**src/rtl/ahb3lite_pkg.sv**
```systemverilog
// ahb3lite_pkg: shared types for the DMA command scheduler.
package ahb3lite_pkg;
    localparam int DMA_LEN_W = 6;
    // Widest requester id (NUM_REQ up to 4); narrower configurations zero-extend.
    localparam int CMD_ID_W = 2;

    typedef struct packed {
        logic [15:0]           addr_high;
        logic [15:0]           addr_low;
        logic [DMA_LEN_W-1:0]  len;
        logic [CMD_ID_W-1:0]   id;
    } dma_cmd_t;

    typedef enum logic [1:0] {S_IDLE, S_LAUNCH, S_BUSY} sched_state_e;
endpackage

```
**src/rtl/dma_cmd_fifo.sv**
```systemverilog
// dma_cmd_fifo: registered command FIFO, wrap-bit pointers, no bypass.
module dma_cmd_fifo
    import ahb3lite_pkg::*;
#(
    parameter int DEPTH = 4
) (
    input  logic                     clk,
    input  logic                     rst,
    input  logic                     push,
    input  dma_cmd_t                 din,
    input  logic                     pop,
    output dma_cmd_t                 dout,
    output logic                     full,
    output logic                     empty,
    output logic [$clog2(DEPTH):0]   level
);
    localparam int AW = $clog2(DEPTH);

    dma_cmd_t       mem [DEPTH];
    logic [AW:0]    wr, rd;

    always_ff @(posedge clk or posedge rst) begin
        if (rst) begin
            wr <= '0;
            rd <= '0;
        end else begin
            if (push) wr <= wr + 1'b1;
            if (pop) rd <= rd + 1'b1;
        end
    end

    always_ff @(posedge clk) begin
        if (push) mem[wr[AW-1:0]] <= din;
    end

    assign dout  = mem[rd[AW-1:0]];
    assign empty = wr == rd;
    assign full  = (wr[AW] != rd[AW]) && (wr[AW-1:0] == rd[AW-1:0]);
    assign level = wr - rd;
endmodule

```
**src/rtl/dma_cmd_scheduler.sv**
```systemverilog
// dma_cmd_scheduler: round-robin arbitration of requester commands into a FIFO,
// launched one at a time onto the DMA master command channel.
module dma_cmd_scheduler
    import ahb3lite_pkg::*;
#(
    parameter int NUM_REQ    = 2,
    parameter int FIFO_DEPTH = 4,
    parameter int IDW        = (NUM_REQ > 2) ? $clog2(NUM_REQ) : 1
) (
    input  logic                           HCLK,
    input  logic                           HRESET,
    input  logic                           SystemStart,
    input  logic [NUM_REQ-1:0]             req_valid,
    output logic [NUM_REQ-1:0]             req_ready,
    input  logic [NUM_REQ*16-1:0]          req_addr_high,
    input  logic [NUM_REQ*16-1:0]          req_addr_low,
    input  logic [NUM_REQ*DMA_LEN_W-1:0]   req_len,
    output logic [NUM_REQ-1:0]             req_done,
    input  logic                           Master_Done,
    output logic                           NewCommandOn,
    output logic [DMA_LEN_W-1:0]           o_RCC_BUFFER_LENGTH,
    output logic [15:0]                    o_RCC_DMA_ADDR_HIGH,
    output logic [15:0]                    o_RCC_DMA_ADDR_LOW,
    output logic [IDW-1:0]                 o_active_id,
    output logic [$clog2(FIFO_DEPTH):0]    fifo_level
);
    logic [IDW-1:0]       rr, gnt_id;
    logic                 gnt, hit, full, empty, pop;
    logic [CMD_ID_W-1:0]  act_id;
    dma_cmd_t             push_cmd, head;
    sched_state_e         state, state_nx;

    // Descending scan so the nearest valid requester at or after rr wins.
    always_comb begin
        hit    = 1'b0;
        gnt_id = '0;
        for (int k = NUM_REQ - 1; k >= 0; k--) begin
            if (req_valid[(int'(rr) + k) % NUM_REQ]) begin
                hit    = 1'b1;
                gnt_id = IDW'((int'(rr) + k) % NUM_REQ);
            end
        end
    end

    assign gnt       = hit && !full && !HRESET;
    assign req_ready = gnt ? (NUM_REQ'(1) << gnt_id) : '0;
    assign push_cmd  = '{addr_high: req_addr_high[16*gnt_id +: 16],
                         addr_low:  req_addr_low[16*gnt_id +: 16],
                         len:       req_len[DMA_LEN_W*gnt_id +: DMA_LEN_W],
                         id:        CMD_ID_W'(gnt_id)};

    always_ff @(posedge HCLK or posedge HRESET) begin
        if (HRESET) rr <= '0;
        else if (gnt) rr <= (int'(gnt_id) == NUM_REQ - 1) ? '0 : gnt_id + 1'b1;
    end

    dma_cmd_fifo #(.DEPTH(FIFO_DEPTH)) u_fifo (
        .clk   (HCLK),
        .rst   (HRESET),
        .push  (gnt),
        .din   (push_cmd),
        .pop   (pop),
        .dout  (head),
        .full  (full),
        .empty (empty),
        .level (fifo_level)
    );

    always_ff @(posedge HCLK or posedge HRESET) begin
        if (HRESET) state <= S_IDLE;
        else state <= state_nx;
    end

    always_comb begin
        state_nx = state;
        pop      = 1'b0;
        unique case (state)
            S_IDLE: begin
                pop      = !empty && SystemStart;
                state_nx = pop ? S_LAUNCH : S_IDLE;
            end
            S_LAUNCH: state_nx = (o_RCC_BUFFER_LENGTH != '0) ? S_BUSY : S_IDLE;
            S_BUSY:   state_nx = Master_Done ? S_IDLE : S_BUSY;
            default:  state_nx = S_IDLE;
        endcase
    end

    always_ff @(posedge HCLK or posedge HRESET) begin
        if (HRESET) begin
            NewCommandOn        <= 1'b0;
            req_done            <= '0;
            o_RCC_BUFFER_LENGTH <= '0;
            o_RCC_DMA_ADDR_HIGH <= '0;
            o_RCC_DMA_ADDR_LOW  <= '0;
            act_id              <= '0;
        end else begin
            req_done <= '0;
            if (pop) begin
                o_RCC_BUFFER_LENGTH <= head.len;
                o_RCC_DMA_ADDR_HIGH <= head.addr_high;
                o_RCC_DMA_ADDR_LOW  <= head.addr_low;
                act_id              <= head.id;
            end
            // Zero-length commands complete without ever reaching the master.
            if (state == S_LAUNCH && o_RCC_BUFFER_LENGTH != '0) NewCommandOn <= 1'b1;
            if (state == S_LAUNCH && o_RCC_BUFFER_LENGTH == '0) req_done <= NUM_REQ'(1) << act_id;
            if (state == S_BUSY && Master_Done) begin
                NewCommandOn <= 1'b0;
                req_done     <= NUM_REQ'(1) << act_id;
            end
        end
    end

    assign o_active_id = act_id[IDW-1:0];
endmodule

```
**config.mk**
```make
export PLATFORM = asap7
export DESIGN_NAME = dma_cmd_scheduler
export DESIGN_NICKNAME = d
export VERILOG_FILES = /design/src/rtl/ahb3lite_pkg.sv /design/src/rtl/dma_cmd_fifo.sv /design/src/rtl/dma_cmd_scheduler.sv
export SDC_FILE = /design/constraint.sdc
export NUM_CORES = 1
export LEC_CHECK = 0
export BUFFER_PORTS_ARGS = -buffer_cell BUFx2_ASAP7_75t_R
export CAP_MARGIN = 10
export CORE_MARGIN = 1
export CORE_UTILIZATION = 35
export CORNER = TC
export DETAILED_ROUTE_END_ITERATION = 6
export PLACE_DENSITY_LB_ADDON = 0.3
export SETUP_SLACK_MARGIN = 40.0
export SYNTH_ARGS = -nofsm -noshare
export SYNTH_HDL_FRONTEND = slang
export SYNTH_SLANG_ARGS = --single-unit
```
**constraint.sdc**
```tcl
# times in ps, capacitances in fF
create_clock -name HCLK -period 505 [get_ports HCLK]
set_clock_uncertainty 15 [all_clocks]
set_input_delay 25.25 -clock HCLK [delete_from_list [all_inputs] [get_ports HCLK]]
set_output_delay 25.25 -clock HCLK [all_outputs]
set_load 5 [all_outputs]
```
==> impl_metrics.py, run 1 <==
metrics = {
    "worst_setup_path": {
        "crit_path_end_kind": "output pin",
        "slowest_stage": "DFFASRHQNx1",
        "crit_required_ps": 465,
        "worstSetupPathType": "flip-flop to output pin",
        "crit_fanout": 42,
        "cp_cell_sequence": "BUFx4f -> INVx3 -> NAND2x1 -> FAx1 -> INVx1 -> BUFx2",
        "critical-path-max-stage-delay_ps": 67,
        "startpoint_type": "flip-flop",
        "cp.arrival_ps": 399,
    },
    "sta": {
        "hold_viol_final": 0,
        "slew_headroom": 0.202,
        "min_period_ps": 440,
        "setup_viol": 0,
        "fmax_mhz": 2270,
        "timing.setup.tns_ps": 0,
        "grt_setup_unrepaired": "false",
        "timing.final.crit_share": 0.871,
        "worst_pin_slew_ps": 255,
        "report.final.slew_viol_count": 0,
    },
    "die": {
        "die_x_um": 22.5,
        "start_util": 0.356,
        "core_area_sq_um": 414,
        "ioPinCount": 129,
        "die_area_sq_um": 508,
        "die_h_um": 22.5,
        "rows": 75,
    },
    "cells_and_area": {
        "area_delta_synth_final_pct": 21.6,
        "final_common_cell": "BUFx2",
        "multi_input_area_sq_um": 65.4,
        "drive_gt1_frac": 0.454,
        "nets": 1607,
        "seq_area_sq_um": 64.8,
        "num_antenna_cells": 0,
        "fin_area_sq_um": 179,
        "layout_common_cells": "346 x BUFx2, 204 x INVx1, 194 x OA21x2",
        "num-fill-cells": 2171,
    },
    "clocking": {
        "path_clk_slew_ps": 16,
        "cts_buffers": 26,
        "root_buffer": "BUFx4",
        "htreeDepth": 1,
        "clk_latency_ps": 97,
        "cts.sinks": 207,
        "tritoncts": "done",
        "cts.path.max_buffers": 3,
    },
    "synth": {
        "synth_seq_area_share": 0.439,
        "postSynthAreaPerCell_sq_um": 0.125,
        "yosysWarnings": 2,
        "yosysUniqueCellTypes": 29,
        "netlist_area_sq_um": 148,
        "synth.ff_latch_count": 207,
        "synth_cells": 1182,
    },
    "drt": {
        "drt-total-wl_mm": 3.74,
        "wl_m4_um": 334,
        "routed_via_density": 6.85,
        "remaining_drc_errors": 0,
        "postRouteAntennaNets": 0,
        "wl_per_cell_um": 2.21,
        "drt_iter0_markers": 206,
        "first_pass_iters": 4,
        "wl_m2_mm": 1.56,
        "vias": 11600,
        "dr_wl_m3_mm": 1.74,
    },
    "grt": {
        "grt_max_degree": 160,
        "overflow": 0,
        "grt_pass1_wl_mm": 5.63,
        "grt_pass1_vias": 10600,
        "grt_usage": 0.0861,
    },
    "pwr": {
        "powerDensity_nw_per_um2": 17800,
        "power.leakage_nw": 141,
        "vdd_drop_max_v": 0.00794,
    },
    "placed_design": {
        "gp_congestion": 0.533,
        "numPortBuffers": 128,
        "place_area_sq_um": 157,
        "dp_hpwl_mm": 2.20,
    },
    "min_path": {
        "hold_path_class": "primary input to flip-flop",
    },
    "job": {
        "maxCapViolCount": 0,
    },
    "status": {
        "status": "completed",
    },
}
[metrics by stage]
| step | cells | worst slack [ps] | utilization | total power, W | hold slack, ps |
|---|---|---|---|---|---|
| final | 1693 | 65.4 | 0.433 | 0.00319 | 6.22 |
| after detailed placement | 1431 | 96.9 | 0.379 | 0.00268 | 27.6 |
| after CTS | 1681 | 11.4 | 0.430 | 0.00314 | 3.33 |
| after global routing | 1693 | 50.6 | 0.433 | 0.00330 | 2.54 |
| after global placement | 1431 | 101 | 0.379 | 0.00266 | 28.0 |
| after floorplan | 1232 | 99.7 | - | 0.00253 | 34.7 |
[where the power goes]
group	total [W]	leakage [nW]	internal (W)	switching, W
registers	0.00107	45.1	0.000946	0.000120
clock network	0.000383	7.59	0.000208	0.000175
logic	0.00174	88.0	0.000892	0.000845
total	0.00319	141	0.00205	0.00114
[layout make-up]
type                            count  share of cell area
Clock buffer                       44              0.0325
Clock inverter                      3             0.00114
Inverter                          206              0.0507
Multi-Input combinational cell    671               0.365
Sequential cell                   207               0.361
Tap cell                          150              0.0244
Tie cell                           51              0.0124
Timing Repair Buffer              361               0.153
[repair_timing]
item                                    CTS  global route
hold buffers                            203             0
hold endpoints to repair                193             0
resized for setup                         4             6
endpoints found under the setup margin    3             2
pin swaps                                 0             3
setup buffers                             0            10
gates cloned                              0             2
[cells in the mapped netlist]
cell type    instances  share of area
AND4x1               5         0.0035
OR3x2                1        0.00069
OR2x2                1        0.00059
OR3x1               40          0.024
NAND2x2              2         0.0020
TIEHIx1              1        0.00030
INVx3                1        0.00049
NOR2x1               3         0.0018
NAND2x1             84          0.050
FAx1                 1         0.0014
AND2x2               2         0.0012
BUFx2               72          0.036
DFFASRHQNx1         51           0.13
OA211x2             78          0.062
AOI21x1              4         0.0032
OA21x2             194           0.13
NAND3x1              1         0.0011
XOR2x2               3         0.0033
XNOR2x2              6         0.0065
AO21x1             192           0.11
XNOR2x1              1         0.0012
INVx1              205          0.061
AO31x2               1         0.0016
DFFHQNx1           156           0.31
BUFx3                9         0.0053
BUFx6f              17          0.017
OAI22x1              1        0.00099
AND3x1              49          0.029
OAI21x1              1        0.00079
[kinds of logic (layout without fill, tap and decap cells)]
group / Yosys count / after routing / share of synthesized area
AO/OA/AOI/OAI: 471 / 471 / 0.316
XOR/XNOR: 10 / 10 / 0.0110
adder cells (fa/ha/maj): 1 / 1 / 0.00138
buffers and inverters: 304 / 614 / 0.119
flip-flops: 207 / 207 / 0.439
other: 1 / 51 / 0.000296
AND/OR/NAND/NOR: 188 / 189 / 0.113
[state kept, by name, summed over array words and instances (netlist names)]
name,cells
state,2
NewCommandOn,1
u_fifo.mem,156
act_id,1
u_fifo.wr,3
req_done,2
o_RCC_BUFFER_LENGTH,6
o_RCC_DMA_ADDR_LOW,16
rr,1
u_fifo.rd,3
o_RCC_DMA_ADDR_HIGH,16
[worst paths after layout]
kind / depth (start not counted) / slack [ps] / startpoint / end
worst max register to register: 6 / 88 / u_fifo.wr[0] / u_fifo.mem[1][24]
worst max-delay path: 6 / 65 / u_fifo.rd[0] / fifo_level[1]
worst min register to register: 1 / 38 / u_fifo.mem[2][0] / u_fifo.mem[2][0]
max in group asynchronous: 7 / 374 / HRESET / o_RCC_DMA_ADDR_LOW[14]
worst min-delay path: 6 / 6 / req_addr_low[24] / u_fifo.mem[2][15]
min in group asynchronous: 7 / 19 / HRESET / o_RCC_DMA_ADDR_HIGH[0]
[worst max-delay path: cells and delay by family, from the launching register on]
family	cells	cell delay, ps
and+or+nand+nor	1	29
buffers and inverters	4	143
DFF	1	67
adders and majority gates	1	60
[routing by layer]
layer / up-vias / share of wire / track usage
M1: 4542 / - / -
M6: 0 / 0 / 0
M7: - / 0 / 0
M5: 0 / 0.029 / 0.0182
M2: 6350 / 0.42 / 0.211
M3: 589 / 0.46 / 0.171
M4: 114 / 0.089 / 0.0192
Power figures use the tool's default switching activity.
==> inputs of run 2 (changes only) <==
Settings changed: RECOVER_POWER from default to 25.
==> run 2 against run 1 <==
Register-to-register slack about the same. Critical path type unchanged. Cell area is essentially flat. Highest routed layer unchanged. Wire length is essentially flat. Largest cell class unchanged.
==> impl_metrics.py, run 2 (same netlist as run 1, synthesis figures left out) <==
metrics = {
    "drt": {
        "routed_via_density": 6.85,
        "first_pass_iters": 4,
        "drt-total-wl_mm": 3.74,
        "postRouteAntennaNets": 0,
        "drt_iter0_markers": 208,
        "wl_per_cell_um": 2.21,
        "remaining_drc_errors": 0,
        "vias": 11600,
    },
    "cells_and_area": {
        "multi_input_area_sq_um": 65.4,
        "area_delta_synth_final_pct": 21.6,
        "final_cells": 1693,
        "largest_reg_flops": 156,
        "num_antenna_cells": 0,
        "final_common_cell": "BUFx2",
        "seq_area_sq_um": 64.8,
        "fin_util": 0.433,
        "drive_gt1_frac": 0.453,
        "num-fill-cells": 2173,
        "layout_common_cells": "347 x BUFx2, 205 x INVx1, 194 x OA21x2",
        "nets": 1607,
        "fin_area_sq_um": 179,
    },
    "worst_setup_path": {
        "crit_required_ps": 465,
        "worstSetupPathType": "flip-flop to output pin",
        "r2r_start": "u_fifo.wr[0]",
        "reg2reg_slack_ps": 88,
        "startpoint_type": "flip-flop",
        "cp.arrival_ps": 399,
        "reg2regPathDepth": 6,
        "timing.rr.end": "u_fifo.mem[1][24]",
        "crit_fanout": 42,
        "crit_path_end_kind": "output pin",
        "worstSetupStartpoint": "u_fifo.rd[0]",
        "crit_end": "fifo_level[1]",
    },
    "die": {
        "ioPinCount": 129,
        "die_x_um": 22.5,
        "core_area_sq_um": 414,
        "rows": 75,
        "die_h_um": 22.5,
        "start_util": 0.356,
        "die_area_sq_um": 508,
    },
    "placed_design": {
        "placed_cells": 1431,
        "numPortBuffers": 128,
        "gp_congestion": 0.533,
        "dp_hpwl_mm": 2.20,
        "place_area_sq_um": 157,
    },
    "sta": {
        "worst_pin_slew_ps": 255,
        "min_period_ps": 439,
        "setup_viol": 0,
        "slew_headroom": 0.202,
        "timing.final.crit_share": 0.869,
        "hold_ws_ps": 6.22,
        "report.final.slew_viol_count": 0,
        "grt_setup_unrepaired": "false",
        "hold_viol_final": 0,
        "timing.setup.tns_ps": 0,
        "fmax_mhz": 2280,
    },
    "clocking": {
        "cts.sinks": 207,
        "clk_latency_ps": 97,
        "cts_buffers": 26,
        "root_buffer": "BUFx4",
        "htreeDepth": 1,
        "path_clk_slew_ps": 16,
        "cts.path.max_buffers": 3,
        "tritoncts": "done",
    },
    "grt": {
        "grt_pass1_vias": 10600,
        "grt_usage": 0.0861,
        "grt_max_degree": 160,
        "grt_pass1_wl_mm": 5.63,
        "overflow": 0,
    },
    "status": {
        "status": "completed",
    },
    "pwr": {
        "power.leakage_nw": 141,
        "powerDensity_nw_per_um2": 17800,
        "vdd_drop_max_v": 0.00794,
    },
    "min_path": {
        "hold_path_class": "primary input to flip-flop",
        "worstHoldPathCells": 6,
    },
    "job": {
        "maxCapViolCount": 0,
    },
}
## run 2: how the worst min path moves through the flow
stage | start | endpoint | slack [ps]
after CTS | req_addr_high[28] | u_fifo.mem[0][35] | 3
after floorplan | Master_Done | state[1] | 35
after detailed placement | HRESET | u_fifo.wr[1] | 28
after global placement | HRESET | u_fifo.wr[1] | 28
final | req_addr_low[24] | u_fifo.mem[2][15] | 6
after global routing | req_addr_high[16] | u_fifo.mem[3][23] | 3
## run 2: per-layer routing
metal	track usage	wire length, um	vias up
M1	-	-	4542
M2	0.211	1560	6358
M3	0.171	1740	586
M4	0.0192	332	112
M5	0.0182	110	0
M6	0	0	0
M7	0	0	-
## run 2: metrics by stage
stage | power [W] | setup WS [ps]
floorplan | 0.00253 | 99.7
global placement | 0.00266 | 101
detailed placement | 0.00268 | 96.9
CTS | 0.00314 | 11.4
global route | 0.00330 | 50.6
finish | 0.00319 | 66.0
## run 2: worst max-delay path, stage by stage (launching register included)
cell and delay (ps):
DFFASRHQNx1 67, BUFx4f 55, INVx3 35, NAND2x1 28, FAx1 60, INVx1 21
BUFx2 31
## run 2: area by class of cell
| cell class | count | area share |
|---|---|---|
| Multi-Input combinational cell | 671 | 0.365 |
| Sequential cell | 207 | 0.361 |
| Timing Repair Buffer | 361 | 0.153 |
| Inverter | 206 | 0.0506 |
| Clock buffer | 44 | 0.0325 |
| Tap cell | 150 | 0.0244 |
| Tie cell | 51 | 0.0124 |
| Clock inverter | 3 | 0.00114 |
## run 2: timing repair
action / in CTS / in global routing
hold buffers: 203 / 0
cloned: 0 / 2
pin swaps: 0 / 3
resized for setup: 4 / 6
setup buffers: 0 / 10
setup endpoints to repair: 3 / 2
hold endpoints to repair: 193 / 0
## run 2: power breakdown
part | leakage, nW | switching, W | internal [W] | total [W]
combinational | 87.9 | 0.000845 | 0.000892 | 0.00174
clock | 7.59 | 0.000175 | 0.000208 | 0.000383
sequential | 45.1 | 0.000120 | 0.000946 | 0.00107
==> inputs of run 3 (changes only) <==
Settings changed: PLACE_DENSITY_LB_ADDON 0.3 to 0.12.
==> run 3 against run 2 <==
Worst hold slack got worse by 1.1 ps. Largest power group unchanged. Wire length rose by 1.7%. Global-route usage rose by 0.26 points. Critical path type unchanged. Clock power rose by 7.8%. Final cell count fell by 0.24%. Die area did not move. Sequential share of layout area barely moved. Fmax fell by 2.9%.
==> impl_metrics.py, run 3 (same netlist as run 1, synthesis figures left out) <==
metrics = {
    "status": {
        "status": "completed",
    },
    "worst_setup_path": {
        "crit_fanout": 73,
        "cp.arrival_ps": 412,
        "startpoint_type": "flip-flop",
        "crit_path_end_kind": "output pin",
        "worstSetupPathType": "flip-flop to output pin",
        "crit_required_ps": 465,
        "critical-path-max-stage-delay_ps": 69,
        "slowest_stage": "DFFASRHQNx1",
        "cp_cell_sequence": "XNOR2x1 -> INVx3 -> OR3x4 -> BUFx12f -> NAND2x2 -> NOR2x1 -> BUFx2",
    },
    "cells_and_area": {
        "multi_input_area_sq_um": 65.4,
        "seq_area_sq_um": 64.8,
        "area_delta_synth_final_pct": 21.5,
        "largest_reg_flops": 156,
        "fin_area_sq_um": 179,
        "drive_gt1_frac": 0.453,
        "nets": 1604,
        "num_antenna_cells": 0,
        "num-fill-cells": 2200,
        "final_common_cell": "BUFx2",
        "layout_common_cells": "344 x BUFx2, 203 x INVx1, 194 x OA21x2",
    },
    "drt": {
        "drt-total-wl_mm": 3.81,
        "routed_via_density": 6.78,
        "vias": 11500,
        "wl_per_cell_um": 2.25,
        "drt_iter0_markers": 256,
        "postRouteAntennaNets": 0,
        "remaining_drc_errors": 0,
        "first_pass_iters": 4,
    },
    "clocking": {
        "cts.sinks": 207,
        "cts_buffers": 27,
        "tritoncts": "done",
        "clk_latency_ps": 99,
        "path_clk_slew_ps": 16,
        "htreeDepth": 1,
        "cts.path.max_buffers": 3,
        "root_buffer": "BUFx4",
    },
    "sta": {
        "timing.final.crit_share": 0.895,
        "fmax_mhz": 2210,
        "report.final.slew_viol_count": 0,
        "hold_viol_final": 0,
        "worst_pin_slew_ps": 259,
        "hold_ws_ps": 5.13,
        "slew_headroom": 0.191,
        "grt_setup_unrepaired": "false",
        "min_period_ps": 452,
        "setup_viol": 0,
        "timing.setup.tns_ps": 0,
    },
    "placed_design": {
        "numPortBuffers": 128,
        "dp_hpwl_mm": 2.18,
        "place_area_sq_um": 158,
        "gp_congestion": 0.529,
    },
    "min_path": {
        "hold_path_class": "primary input to flip-flop",
    },
    "pwr": {
        "vdd_drop_max_v": 0.00803,
        "powerDensity_nw_per_um2": 17800,
        "power.leakage_nw": 140,
        "total_power_w": 0.00319,
    },
    "die": {
        "rows": 75,
        "core_area_sq_um": 414,
        "start_util": 0.356,
        "die_h_um": 22.5,
        "die_area_sq_um": 508,
        "ioPinCount": 129,
        "die_x_um": 22.5,
    },
    "grt": {
        "grt_usage": 0.0887,
        "overflow": 0,
        "grt_pass1_vias": 10700,
        "grt_pass1_wl_mm": 5.74,
        "grt_max_degree": 160,
    },
    "job": {
        "maxCapViolCount": 0,
    },
}
[run 3: routing by layer]
layer | GRT usage | vias up | wire length (um) | share of wire
M1 | - | 4535 | - | -
M2 | 0.217 | 6321 | 1610 | 0.42
M3 | 0.179 | 493 | 1810 | 0.48
M4 | 0.0175 | 105 | 264 | 0.069
M5 | 0.0174 | 0 | 113 | 0.030
M6 | 0 | 0 | 0 | 0
M7 | 0 | - | 0 | 0
[run 3: path summary, 6_finish.rpt]
path	from	end	slack [ps]	depth (start not counted)
hold / removal	req_addr_high[22]	u_fifo.mem[0][29]	5	6
setup reg to reg	u_fifo.rd[0]	u_fifo.mem[2][3]	111	7
setup / recovery	u_fifo.rd[0]	req_ready[1]	53	7
hold reg to reg	u_fifo.mem[2][0]	u_fifo.mem[2][0]	38	1
max in group asynchronous	HRESET	o_RCC_DMA_ADDR_LOW[5]	351	6
min in group asynchronous	HRESET	o_RCC_DMA_ADDR_LOW[4]	41	6
[run 3: layout make-up]
type | count | area share
well taps | 150 | 0.0244
tie cells | 51 | 0.0124
repair buffers | 357 | 0.150
multi-input cells | 671 | 0.365
flip-flops and latches | 207 | 0.361
clock buffers | 47 | 0.0365
inverters | 206 | 0.0506
[run 3: critical path: cells and delay by family, from the launching register on]
family                 cells  cell delay (ps)
XOR/XNOR                   1               35
flip-flops                 1               69
buffers and inverters      3               81
AND/OR/NAND/NOR            3              106
[run 3: report_power, final]
part           switching, W  leakage [nW]  internal (W)
Sequential         0.000119          45.1      0.000946
Combinational      0.000838          86.9      0.000875
Clock              0.000178          8.44      0.000235
Total               0.00113           140       0.00206
[run 3: through the flow]
step,util,std cells,setup WS (ps)
final,0.433,1689,53.0
after global routing,0.433,1689,41.8
after CTS,0.432,1687,42.4
after detailed placement,0.380,1437,112
after global placement,0.380,1437,115
after floorplan,-,1232,99.7
[run 3: repair_timing]
action	4_1_cts	5_1_grt
hold buffers	201	0
cloned	0	1
setup buffers	2	1
resized for setup	2	1
pin swaps	0	1
hold endpoints to repair	172	0
setup endpoints to repair	1	1
